### src/rtl/pipeline_ctrl.sv
// Hazard and stall/bubble controller for the 5-stage pipeline: load-use interlock,
// redirect flush, data-memory wait handling with timeout, and saturating perf counters.
module pipeline_ctrl #(
    parameter int WAIT_MAX = 15,
    parameter int CNT_W    = 16
) (
    input  logic             Clk,
    input  logic             Reset,
    input  logic [4:0]       id_Ra,
    input  logic [4:0]       id_Rb,
    input  logic             id_useRa,
    input  logic             id_useRb,
    input  logic             ex_MemtoReg,
    input  logic             ex_RegWr,
    input  logic [4:0]       ex_Rw,
    input  logic             mem_Branch,
    input  logic             mem_Zero,
    input  logic             mem_Jump,
    input  logic             mem_req,
    input  logic             mem_ready,
    output logic             pc_stall,
    output logic             ifid_stall,
    output logic             idex_stall,
    output logic             exmem_stall,
    output logic             memwb_stall,
    output logic             ifid_bubble,
    output logic             idex_bubble,
    output logic             exmem_bubble,
    output logic             memwb_bubble,
    output logic             redirect,
    output logic             err,
    output logic [CNT_W-1:0] stall_cnt,
    output logic [CNT_W-1:0] flush_cnt
);

    localparam int WC_W = $clog2(WAIT_MAX + 2);
    localparam logic [WC_W-1:0] WAIT_LIM = WC_W'(WAIT_MAX);

    typedef enum logic [1:0] {
        ST_RUN  = 2'd0,
        ST_WAIT = 2'd1,
        ST_ERR  = 2'd2
    } state_t;

    state_t            state;
    state_t            state_next;
    logic [WC_W-1:0]   wait_cnt;
    logic [WC_W-1:0]   wait_cnt_next;
    logic [WC_W-1:0]   wait_cnt_inc;
    logic              mw;
    logic              rd;
    logic              lu;
    logic              stall_take;
    logic              flush_take;

    function automatic logic [CNT_W-1:0] sat_inc(input logic [CNT_W-1:0] v);
        return (&v) ? v : v + CNT_W'(1);
    endfunction

    assign mw = mem_req & ~mem_ready;
    assign rd = (mem_Branch & mem_Zero) | mem_Jump;
    assign lu = ex_MemtoReg & ex_RegWr & (ex_Rw != 5'd0) &
                ((id_useRa & (id_Ra == ex_Rw)) | (id_useRb & (id_Rb == ex_Rw)));
    assign wait_cnt_inc = wait_cnt + WC_W'(1);

    always_ff @(posedge Clk) begin
        if (Reset) begin
            state    <= ST_RUN;
            wait_cnt <= '0;
            err      <= 1'b0;
        end else begin
            state    <= state_next;
            wait_cnt <= wait_cnt_next;
            err      <= (state_next == ST_ERR);
        end
    end

    // wait_cnt holds the number of consecutive wait cycles already completed
    always_comb begin
        state_next    = state;
        wait_cnt_next = wait_cnt;
        case (state)
            ST_RUN: begin
                if (mw) begin
                    wait_cnt_next = WC_W'(1);
                    state_next    = (WAIT_LIM <= WC_W'(1)) ? ST_ERR : ST_WAIT;
                end
            end
            ST_WAIT: begin
                if (!mw) begin
                    state_next    = ST_RUN;
                    wait_cnt_next = '0;
                end else begin
                    wait_cnt_next = wait_cnt_inc;
                    if (wait_cnt_inc >= WAIT_LIM) begin
                        state_next = ST_ERR;
                    end
                end
            end
            ST_ERR: begin
                state_next = ST_ERR;
            end
            default: begin
                state_next    = ST_RUN;
                wait_cnt_next = '0;
            end
        endcase
    end

    always_comb begin
        pc_stall     = 1'b0;
        ifid_stall   = 1'b0;
        idex_stall   = 1'b0;
        exmem_stall  = 1'b0;
        memwb_stall  = 1'b0;
        ifid_bubble  = 1'b0;
        idex_bubble  = 1'b0;
        exmem_bubble = 1'b0;
        memwb_bubble = 1'b0;
        redirect     = 1'b0;
        stall_take   = 1'b0;
        flush_take   = 1'b0;
        if (!Reset) begin
            if (state == ST_ERR || mw) begin
                pc_stall    = 1'b1;
                ifid_stall  = 1'b1;
                idex_stall  = 1'b1;
                exmem_stall = 1'b1;
                memwb_stall = 1'b1;
            end else if (rd) begin
                redirect     = 1'b1;
                ifid_bubble  = 1'b1;
                idex_bubble  = 1'b1;
                exmem_bubble = 1'b1;
                flush_take   = 1'b1;
            end else if (lu) begin
                pc_stall    = 1'b1;
                ifid_stall  = 1'b1;
                idex_bubble = 1'b1;
                stall_take  = 1'b1;
            end
        end
    end

    always_ff @(posedge Clk) begin
        if (Reset) begin
            stall_cnt <= '0;
            flush_cnt <= '0;
        end else begin
            if (stall_take) stall_cnt <= sat_inc(stall_cnt);
            if (flush_take) flush_cnt <= sat_inc(flush_cnt);
        end
    end

endmodule

### config.mk
export PLATFORM = ihp-sg13g2
export DESIGN_NAME = pipeline_ctrl
export DESIGN_NICKNAME = d
export VERILOG_FILES = /design/src/rtl/pipeline_ctrl.sv
export SDC_FILE = /design/constraint.sdc
export NUM_CORES = 1
export LEC_CHECK = 0
export BUFFER_PORTS_ARGS = -buffer_cell sg13g2_buf_4
export CORE_ASPECT_RATIO = 0.6
export CORE_MARGIN = 20
export CORE_UTILIZATION = 58
export CTS_CLUSTER_SIZE = 8
export DETAILED_ROUTE_END_ITERATION = 6
export GPL_TIMING_DRIVEN = 0
export MAX_ROUTING_LAYER = Metal4
export PLACE_DENSITY_LB_ADDON = 0.12
export SYNTH_ARGS = -nofsm -noshare
export SYNTH_HDL_FRONTEND = slang
export SYNTH_SLANG_ARGS = --single-unit
### constraint.sdc
create_clock -name Clk -period 2.6 [get_ports Clk]
set_input_delay 0.26 -clock Clk [delete_from_list [all_inputs] [get_ports Clk]]
set_output_delay 0.26 -clock Clk [all_outputs]
set_load 0.02 [all_outputs]
==> impl_metrics.csv, run 1 <==
group,metric,value,unit
run_status,status,"finished clean",
drt,dr.pass1.iters,5,
finish,final-seq-area,1910,µm²
critical_path,crit_type,"input port to output pin",
clocking,clkTransAtPathRegs,0.04,ns
sta,period_share,75.9,%
sta,fin_skew,0.00526,ns
yosys,ys_seq_area_share,43.0,%
die,core_area,7250,µm²
yosys,synth_warnings,1,
clocking,cts-root-buf,"buf_4",
sta,rsz0062_at_grt,"no",
die,fp.dieArea,16500,µm²
power_and_ir_drop,vdd_drop_max,0.00260,V
yosys,postSynthAreaPerCell,15.4,µm²
clocking,cts_setup_buffers,0,
sta,hold_viol,0,
die,io_pins,69,
flow_run,drv_cap,0,
finish,design_area,5900,µm²
drt,avgViaCountPerCell,5.89,
grt,grt_pass1_vias,2391,
clocking,cts_resized,0,
die,nWellTaps,0,
die,die_w,153,µm
clocking,ctsHoldBuffers,0,
finish,final_util,81.4,%
clocking,htreeDepth,3,
finish,syn_to_final_growth,32.6,%
yosys,synth.cell_area,4450,µm²
drt,routedWlPerCell,23.3,µm
clocking,clock_path_buffers,2,
drt,metal4_length,454,µm
drt,drc_errors,0,
yosys,synthCells,288,
finish,diodes,0,
yosys,yosysMostFrequentCell,"dfrbpq_1",
finish,multi_input_area,2300,µm²
placed_design,placed_area,5760,µm²
drt,ant_nets,0,
grt,grt_pass1_wl,15.2,mm
critical_path,cp_data_arrival_time,1.71,ns
drt,topRoutingLayerUsed,"Metal4",
grt,grt-ovfl-total,0,
yosys,synth_cell_types,32,
placed_design,hpwl,7.89,mm
grt,grt_start_max_net_pins,9,
critical_path,path_max_fanout,8,
finish,fin_nets,439,
yosys,yosysTopAreaCellShare,43.0,%
clocking,cts_sinks,39,
sta,tns,0,ns
clocking,clk_latency,0.22,ns
drt,drt-initial-drc-count,143,
critical_path,cp-end-kind,"output pin",
grt,track_usage,11.4,%
critical_path,worstPathCellList,"buf_4 > xor2_1 > nor4_1 > a22oi_1 > buf_4 > buf_1 > buf_4 > buf_1 > nor4_1 > or2_1 > buf_1 > buf_4",
power_and_ir_drop,power_density,200,nW/µm²
critical_path,start_kind,"input port",
yosys,yosysTopAreaCell,"dfrbpq_1",
finish,fillers,294,
die,std_cell_rows,17,
critical_path,cp_slowest_cell,"nor4_1",
drt,vias,2428,
placed_design,dp_slack,0.660,ns
sta,finalSetupViolations,0,
yosys,ys_seq_elements,39,
placed_design,gp_congestion,0.706,
sta,slew_headroom,87.3,%
critical_path,cp_common_cell,"buf_4",
sta,worst_slew_pin_slew,0.319,ns
grt,antenna_found_initial,0,
drt,metal2Wirelength,4.49,mm
yosys,synth_area_leaders,"dfrbpq_1 (43%), mux2_1 (6.9%), nor2_1 (5.2%), nor4_1 (4.2%), a21oi_1 (3.3%)",
sta,holdWs,0.330,ns
worst_hold_path,holdCritPathClass,"input port to flip-flop",
sta,maxSlewViolCount,0,
clocking,tritoncts,"built",
drt,wl_metal3,4.67,mm
yosys,synth_ff_type,"dfrbpq_1",
sta,min_period,1.97,ns
drt,drt-total-wl,9.61,mm
critical_path,critPathMaxStageDelay,0.19,ns
power_and_ir_drop,p_leak,126,nW
die,initial_core_util,61.4,%
die,die_h,108,µm
sta,fmax,0.507,GHz
finish,drive_above_1_share,20.4,%
placed_design,io_buffers,67,
critical_path,critPathRequiredTime,2.34,ns
yosys,synthTopCellsByCount,"dfrbpq_1 (39), nor2_1 (32), mux2_1 (17), nor4_1 (17), a21oi_1 (16)",
sta,drv_fanout,0,
sta,fin_ws,0.627,ns
clocking,cts_buffers,9,
==> cells in the final DEF, fill, tap and decap left out <==
cell type	netlist	layout
mux2_1	17	17
nor4_1	17	17
nor3_1	13	13
nand3_1	11	11
nor4_2	1	1
nor2_1	32	32
a21oi_1	16	16
nor2b_1	14	14
nor2b_2	2	2
dfrbpq_1	39	39
buf_4	2	78
nand2b_1	3	3
a21o_1	2	2
buf_2	3	3
xnor2_1	7	7
and4_1	9	9
tielo	1	1
and3_1	3	3
or2_1	2	2
a22oi_1	2	2
inv_1	14	15
buf_1	13	22
or4_1	1	1
and2_1	10	10
nand2_1	13	13
o21ai_1	11	11
or3_1	2	2
xor2_1	9	9
nand4_1	9	9
tiehi	1	39
a221oi_1	1	1
nand3b_1	8	8
==> layout make-up <==
| type | count | area share (%) |
|---|---|---|
| flip-flops and latches | 39 | 32.4 |
| plain buffers | 18 | 2.55 |
| repair buffers | 76 | 17.6 |
| multi-input cells | 215 | 38.9 |
| tie cells | 40 | 4.92 |
| clock buffers | 9 | 2.22 |
| inverters | 14 | 1.29 |
| clock inverters | 1 | 0.0923 |
==> state kept, by name (all words and copies together), names as in the netlist <==
| name | cells |
|---|---|
| flush_cnt | 16 |
| stall_cnt | 16 |
| wait_cnt | 5 |
| err | 1 |
| state | 1 |
==> cell families (layout without fill, tap and decap cells) <==
| group | count (synthesis) | count (layout) | share of synthesized area [%] |
|---|---|---|---|
| AO/OA/AOI/OAI | 32 | 32 | 6.89 |
| XOR/XNOR | 16 | 16 | 5.22 |
| buffers and inverters | 32 | 118 | 5.10 |
| flip-flops | 39 | 39 | 43.0 |
| multiplexers | 17 | 17 | 6.94 |
| other | 2 | 40 | 0.326 |
| AND/OR/NAND/NOR | 150 | 150 | 32.6 |
==> power breakdown <==
group	internal (mW)	switching (mW)
clock network	0.128	0.130
logic	0.0481	0.0531
registers	0.815	0.00486
total	0.991	0.188
==> final timing paths <==
kind / start / end / slack, ns / cells past startpoint
worst max-delay path: ex_Rw[0] / pc_stall / 0.63 / 12
worst min-delay path: mem_ready / state[0] / 0.33 / 4
worst max register to register: flush_cnt[0] / flush_cnt[14] / 1.14 / 5
worst min register to register: flush_cnt[11] / flush_cnt[11] / 0.34 / 2
==> worst max-delay path: cells and delay by family <==
kind	cells	cell delay (ns)
compound gates	1	0.12
xor+xnor	1	0.10
simple gates	3	0.49
buf+inv	7	0.75
==> per-stage QoR <==
stage	cells	total power, mW
global route	412	1.22
global placement	393	0.923
finish	412	1.18
CTS	412	1.18
floorplan	326	0.879
detailed placement	402	0.929
==> routing by layer <==
| metal | vias up | GRT usage [%] |
|---|---|---|
| Metal5 | - | - |
| Metal4 | 0 | 0.119 |
| Metal3 | 114 | 13.6 |
| Metal2 | 1066 | 19.8 |
| Metal1 | 1248 | - |
Power figures use the tool's default switching activity.
==> run 2, diff against run 1 <==
--- a/config.mk
+++ b/config.mk
@@ -8,7 +8,7 @@
 export BUFFER_PORTS_ARGS = -buffer_cell sg13g2_buf_4
 export CORE_ASPECT_RATIO = 0.6
 export CORE_MARGIN = 20
-export CORE_UTILIZATION = 58
+export CORE_UTILIZATION = 49
 export CTS_CLUSTER_SIZE = 8
 export DETAILED_ROUTE_END_ITERATION = 6
 export GPL_TIMING_DRIVEN = 0
==> constraint.sdc (replaced) <==
create_clock -name Clk -period 1.6 [get_ports Clk]
set_input_delay 0.16 -clock Clk [delete_from_list [all_inputs] [get_ports Clk]]
set_output_delay 0.16 -clock Clk [all_outputs]
set_load 0.02 [all_outputs]
==> run 2 against run 1 <==
Clock-buffer cell count did not move. Worst hold slack got worse by 0.11 ns. Clock skew rose by 0.00054 ns. Clock power rose by 66%. Non-clock buffer count did not move. Global-route usage fell by 1.0 points. Flip-flop and latch count did not move. Register-to-register slack got worse by 1.0 ns. Critical endpoint is now ifid_stall.
==> impl_metrics.csv, run 2 (synthesis results as in run 1) <==
group,metric,value,unit
power_and_ir_drop,p_leak,186,nW
sta,hold_viol,0,
finish,diodes,0,
drt,metal2Wirelength,4.39,mm
sta,finalSetupViolations,0,
clocking,clkTransAtPathRegs,0.04,ns
critical_path,rrSetupSlack,0.14,ns
sta,min_period,1.51,ns
die,core_area,8330,µm²
sta,maxSlewViolCount,0,
sta,slew_headroom,87.4,%
clocking,cts-root-buf,"buf_4",
critical_path,cp_data_arrival_time,1.35,ns
sta,period_share,94.4,%
power_and_ir_drop,p_sw,318,µW
finish,final-seq-area,1910,µm²
finish,design_area,5930,µm²
sta,fmax,0.662,GHz
sta,tns,0,ns
power_and_ir_drop,power.share.clock,22.3,%
critical_path,cp_common_cell,"buf_4",
placed_design,io_buffers,67,
sta,rsz0062_at_grt,"no",
critical_path,path_max_fanout,8,
grt,grt_start_max_net_pins,9,
power_and_ir_drop,vdd_drop_max,0.00531,V
die,nWellTaps,0,
critical_path,start_kind,"input port",
finish,drive_above_1_share,21.6,%
power_and_ir_drop,comb_power_share,8.7,%
critical_path,cp-end-kind,"output pin",
critical_path,critPathRequiredTime,1.44,ns
drt,drt-total-wl,9.72,mm
clocking,clk_latency,0.23,ns
power_and_ir_drop,seq_power_share,69.0,%
placed_design,gp_congestion,0.704,
die,die_h,114,µm
placed_design,hpwl,7.89,mm
clocking,tritoncts,"built",
drt,ant_nets,0,
sta,fin_skew,0.00580,ns
finish,top_regs,"flush_cnt: 16 flops, stall_cnt: 16 flops, wait_cnt: 5 flops",
drt,drt-initial-drc-count,90,
critical_path,cp_slowest_cell,"nor4_2",
worst_hold_path,holdCritPathClass,"input port to flip-flop",
die,initial_core_util,53.4,%
power_and_ir_drop,switching_share,16.5,%
drt,wl_metal3,5.13,mm
finish,multi_input_area,2320,µm²
finish,layout_commonest_cell,"buf_4",
drt,metal4_length,200,µm
finish,fin_nets,439,
drt,routedWlPerCell,23.6,µm
clocking,ctsHoldBuffers,0,
die,die_w,163,µm
die,fp.dieArea,18500,µm²
critical_path,crit_type,"input port to output pin",
grt,grt-ovfl-total,0,
sta,drv_fanout,0,
clocking,clock_path_buffers,2,
grt,track_usage,10.4,%
die,io_pins,69,
clocking,cts_buffers,9,
grt,grt_pass1_wl,15.5,mm
placed_design,placed_area,5760,µm²
finish,syn_to_final_growth,33.5,%
finish,fillers,400,
clocking,htreeDepth,3,
critical_path,worstPathCellList,"buf_4 > xor2_1 > nor4_2 > a22oi_1 > buf_4 > buf_4 > buf_4 > buf_4 > nor4_2 > or2_1 > buf_1 > buf_4",
drt,drc_errors,0,
run_status,status,"finished clean",
drt,avgViaCountPerCell,5.60,
finish,final_cell_mix,"buf_4 (80), dfrbpq_1 (39), tiehi (39), nor2_1 (32), buf_1 (19)",
power_and_ir_drop,p_int,1.61,mW
grt,antenna_found_initial,0,
sta,worst_slew_pin_slew,0.315,ns
clocking,cts_sinks,39,
drt,dr.pass1.iters,4,
flow_run,drv_cap,0,
die,std_cell_rows,18,
drt,vias,2308,
grt,grt_pass1_vias,2478,
critical_path,critPathMaxStageDelay,0.16,ns
power_and_ir_drop,power_density,325,nW/µm²
==> run 2: through the flow <==
stage / cells / utilization (%) / power, mW / hold slack (ns) / setup WS (ns)
after floorplan: 326 / - / 1.43 / 0.301 / 0.300
after global placement: 393 / 68.4 / 1.50 / 0.321 / 0.131
after detailed placement: 402 / 69.2 / 1.51 / 0.333 / -0.138
after CTS: 412 / 71.1 / 1.95 / 0.200 / 0.00670
after global routing: 412 / 71.3 / 2.00 / 0.205 / 0.0217
final: 412 / 71.3 / 1.93 / 0.215 / 0.0897
==> run 2: timing repair <==
item | 4_1_cts | 5_1_grt
pin swaps | 0 | 1
endpoints found under the setup margin | 3 | 2
gates resized for setup | 4 | 3
setup buffers | 0 | 1
==> run 2: worst paths after layout <==
path / end / startpoint / cells after the start
hold reg to reg: flush_cnt[11] / flush_cnt[11] / 2
hold / removal: state[0] / mem_ready / 4
setup reg to reg: stall_cnt[12] / state[0] / 5
setup / recovery: ifid_stall / ex_Rw[2] / 12
==> run 2: cell type report <==
class                      instances  area share, %
multi-input combinational        215           39.0
clock inverter                     1         0.0917
sequential                        39           32.2
tie                               40           4.89
timing repair buffer              77           17.9
inverter                          14           1.28
buffer                            17           2.42
clock buffer                       9           2.20
==> run 2: worst max-delay path, delay by kind of cell <==
family	cells	cell delay, ns
buf+inv	7	0.60
compound gates	1	0.10
simple gates	3	0.38
xor+xnor	1	0.11
==> run 2: layer usage <==
metal / vias to the layer above / part of all wire, % / global-route usage (%)
Metal5: - / 0 / -
Metal4: 0 / 2.1 / 0.179
Metal3: 32 / 53 / 13.4
Metal2: 1028 / 45 / 16.6
Metal1: 1248 / - / -
==> run 2: power groups by stage <==
stage	clock network [mW]	logic, mW	registers [mW]
3_3_place_gp	0	0.155	1.35
5_1_grt	0.481	0.184	1.33
4_1_cts	0.448	0.166	1.33
6_report	0.429	0.168	1.33
2_1_floorplan	0	0.0803	1.35
3_5_place_dp	0	0.163	1.35
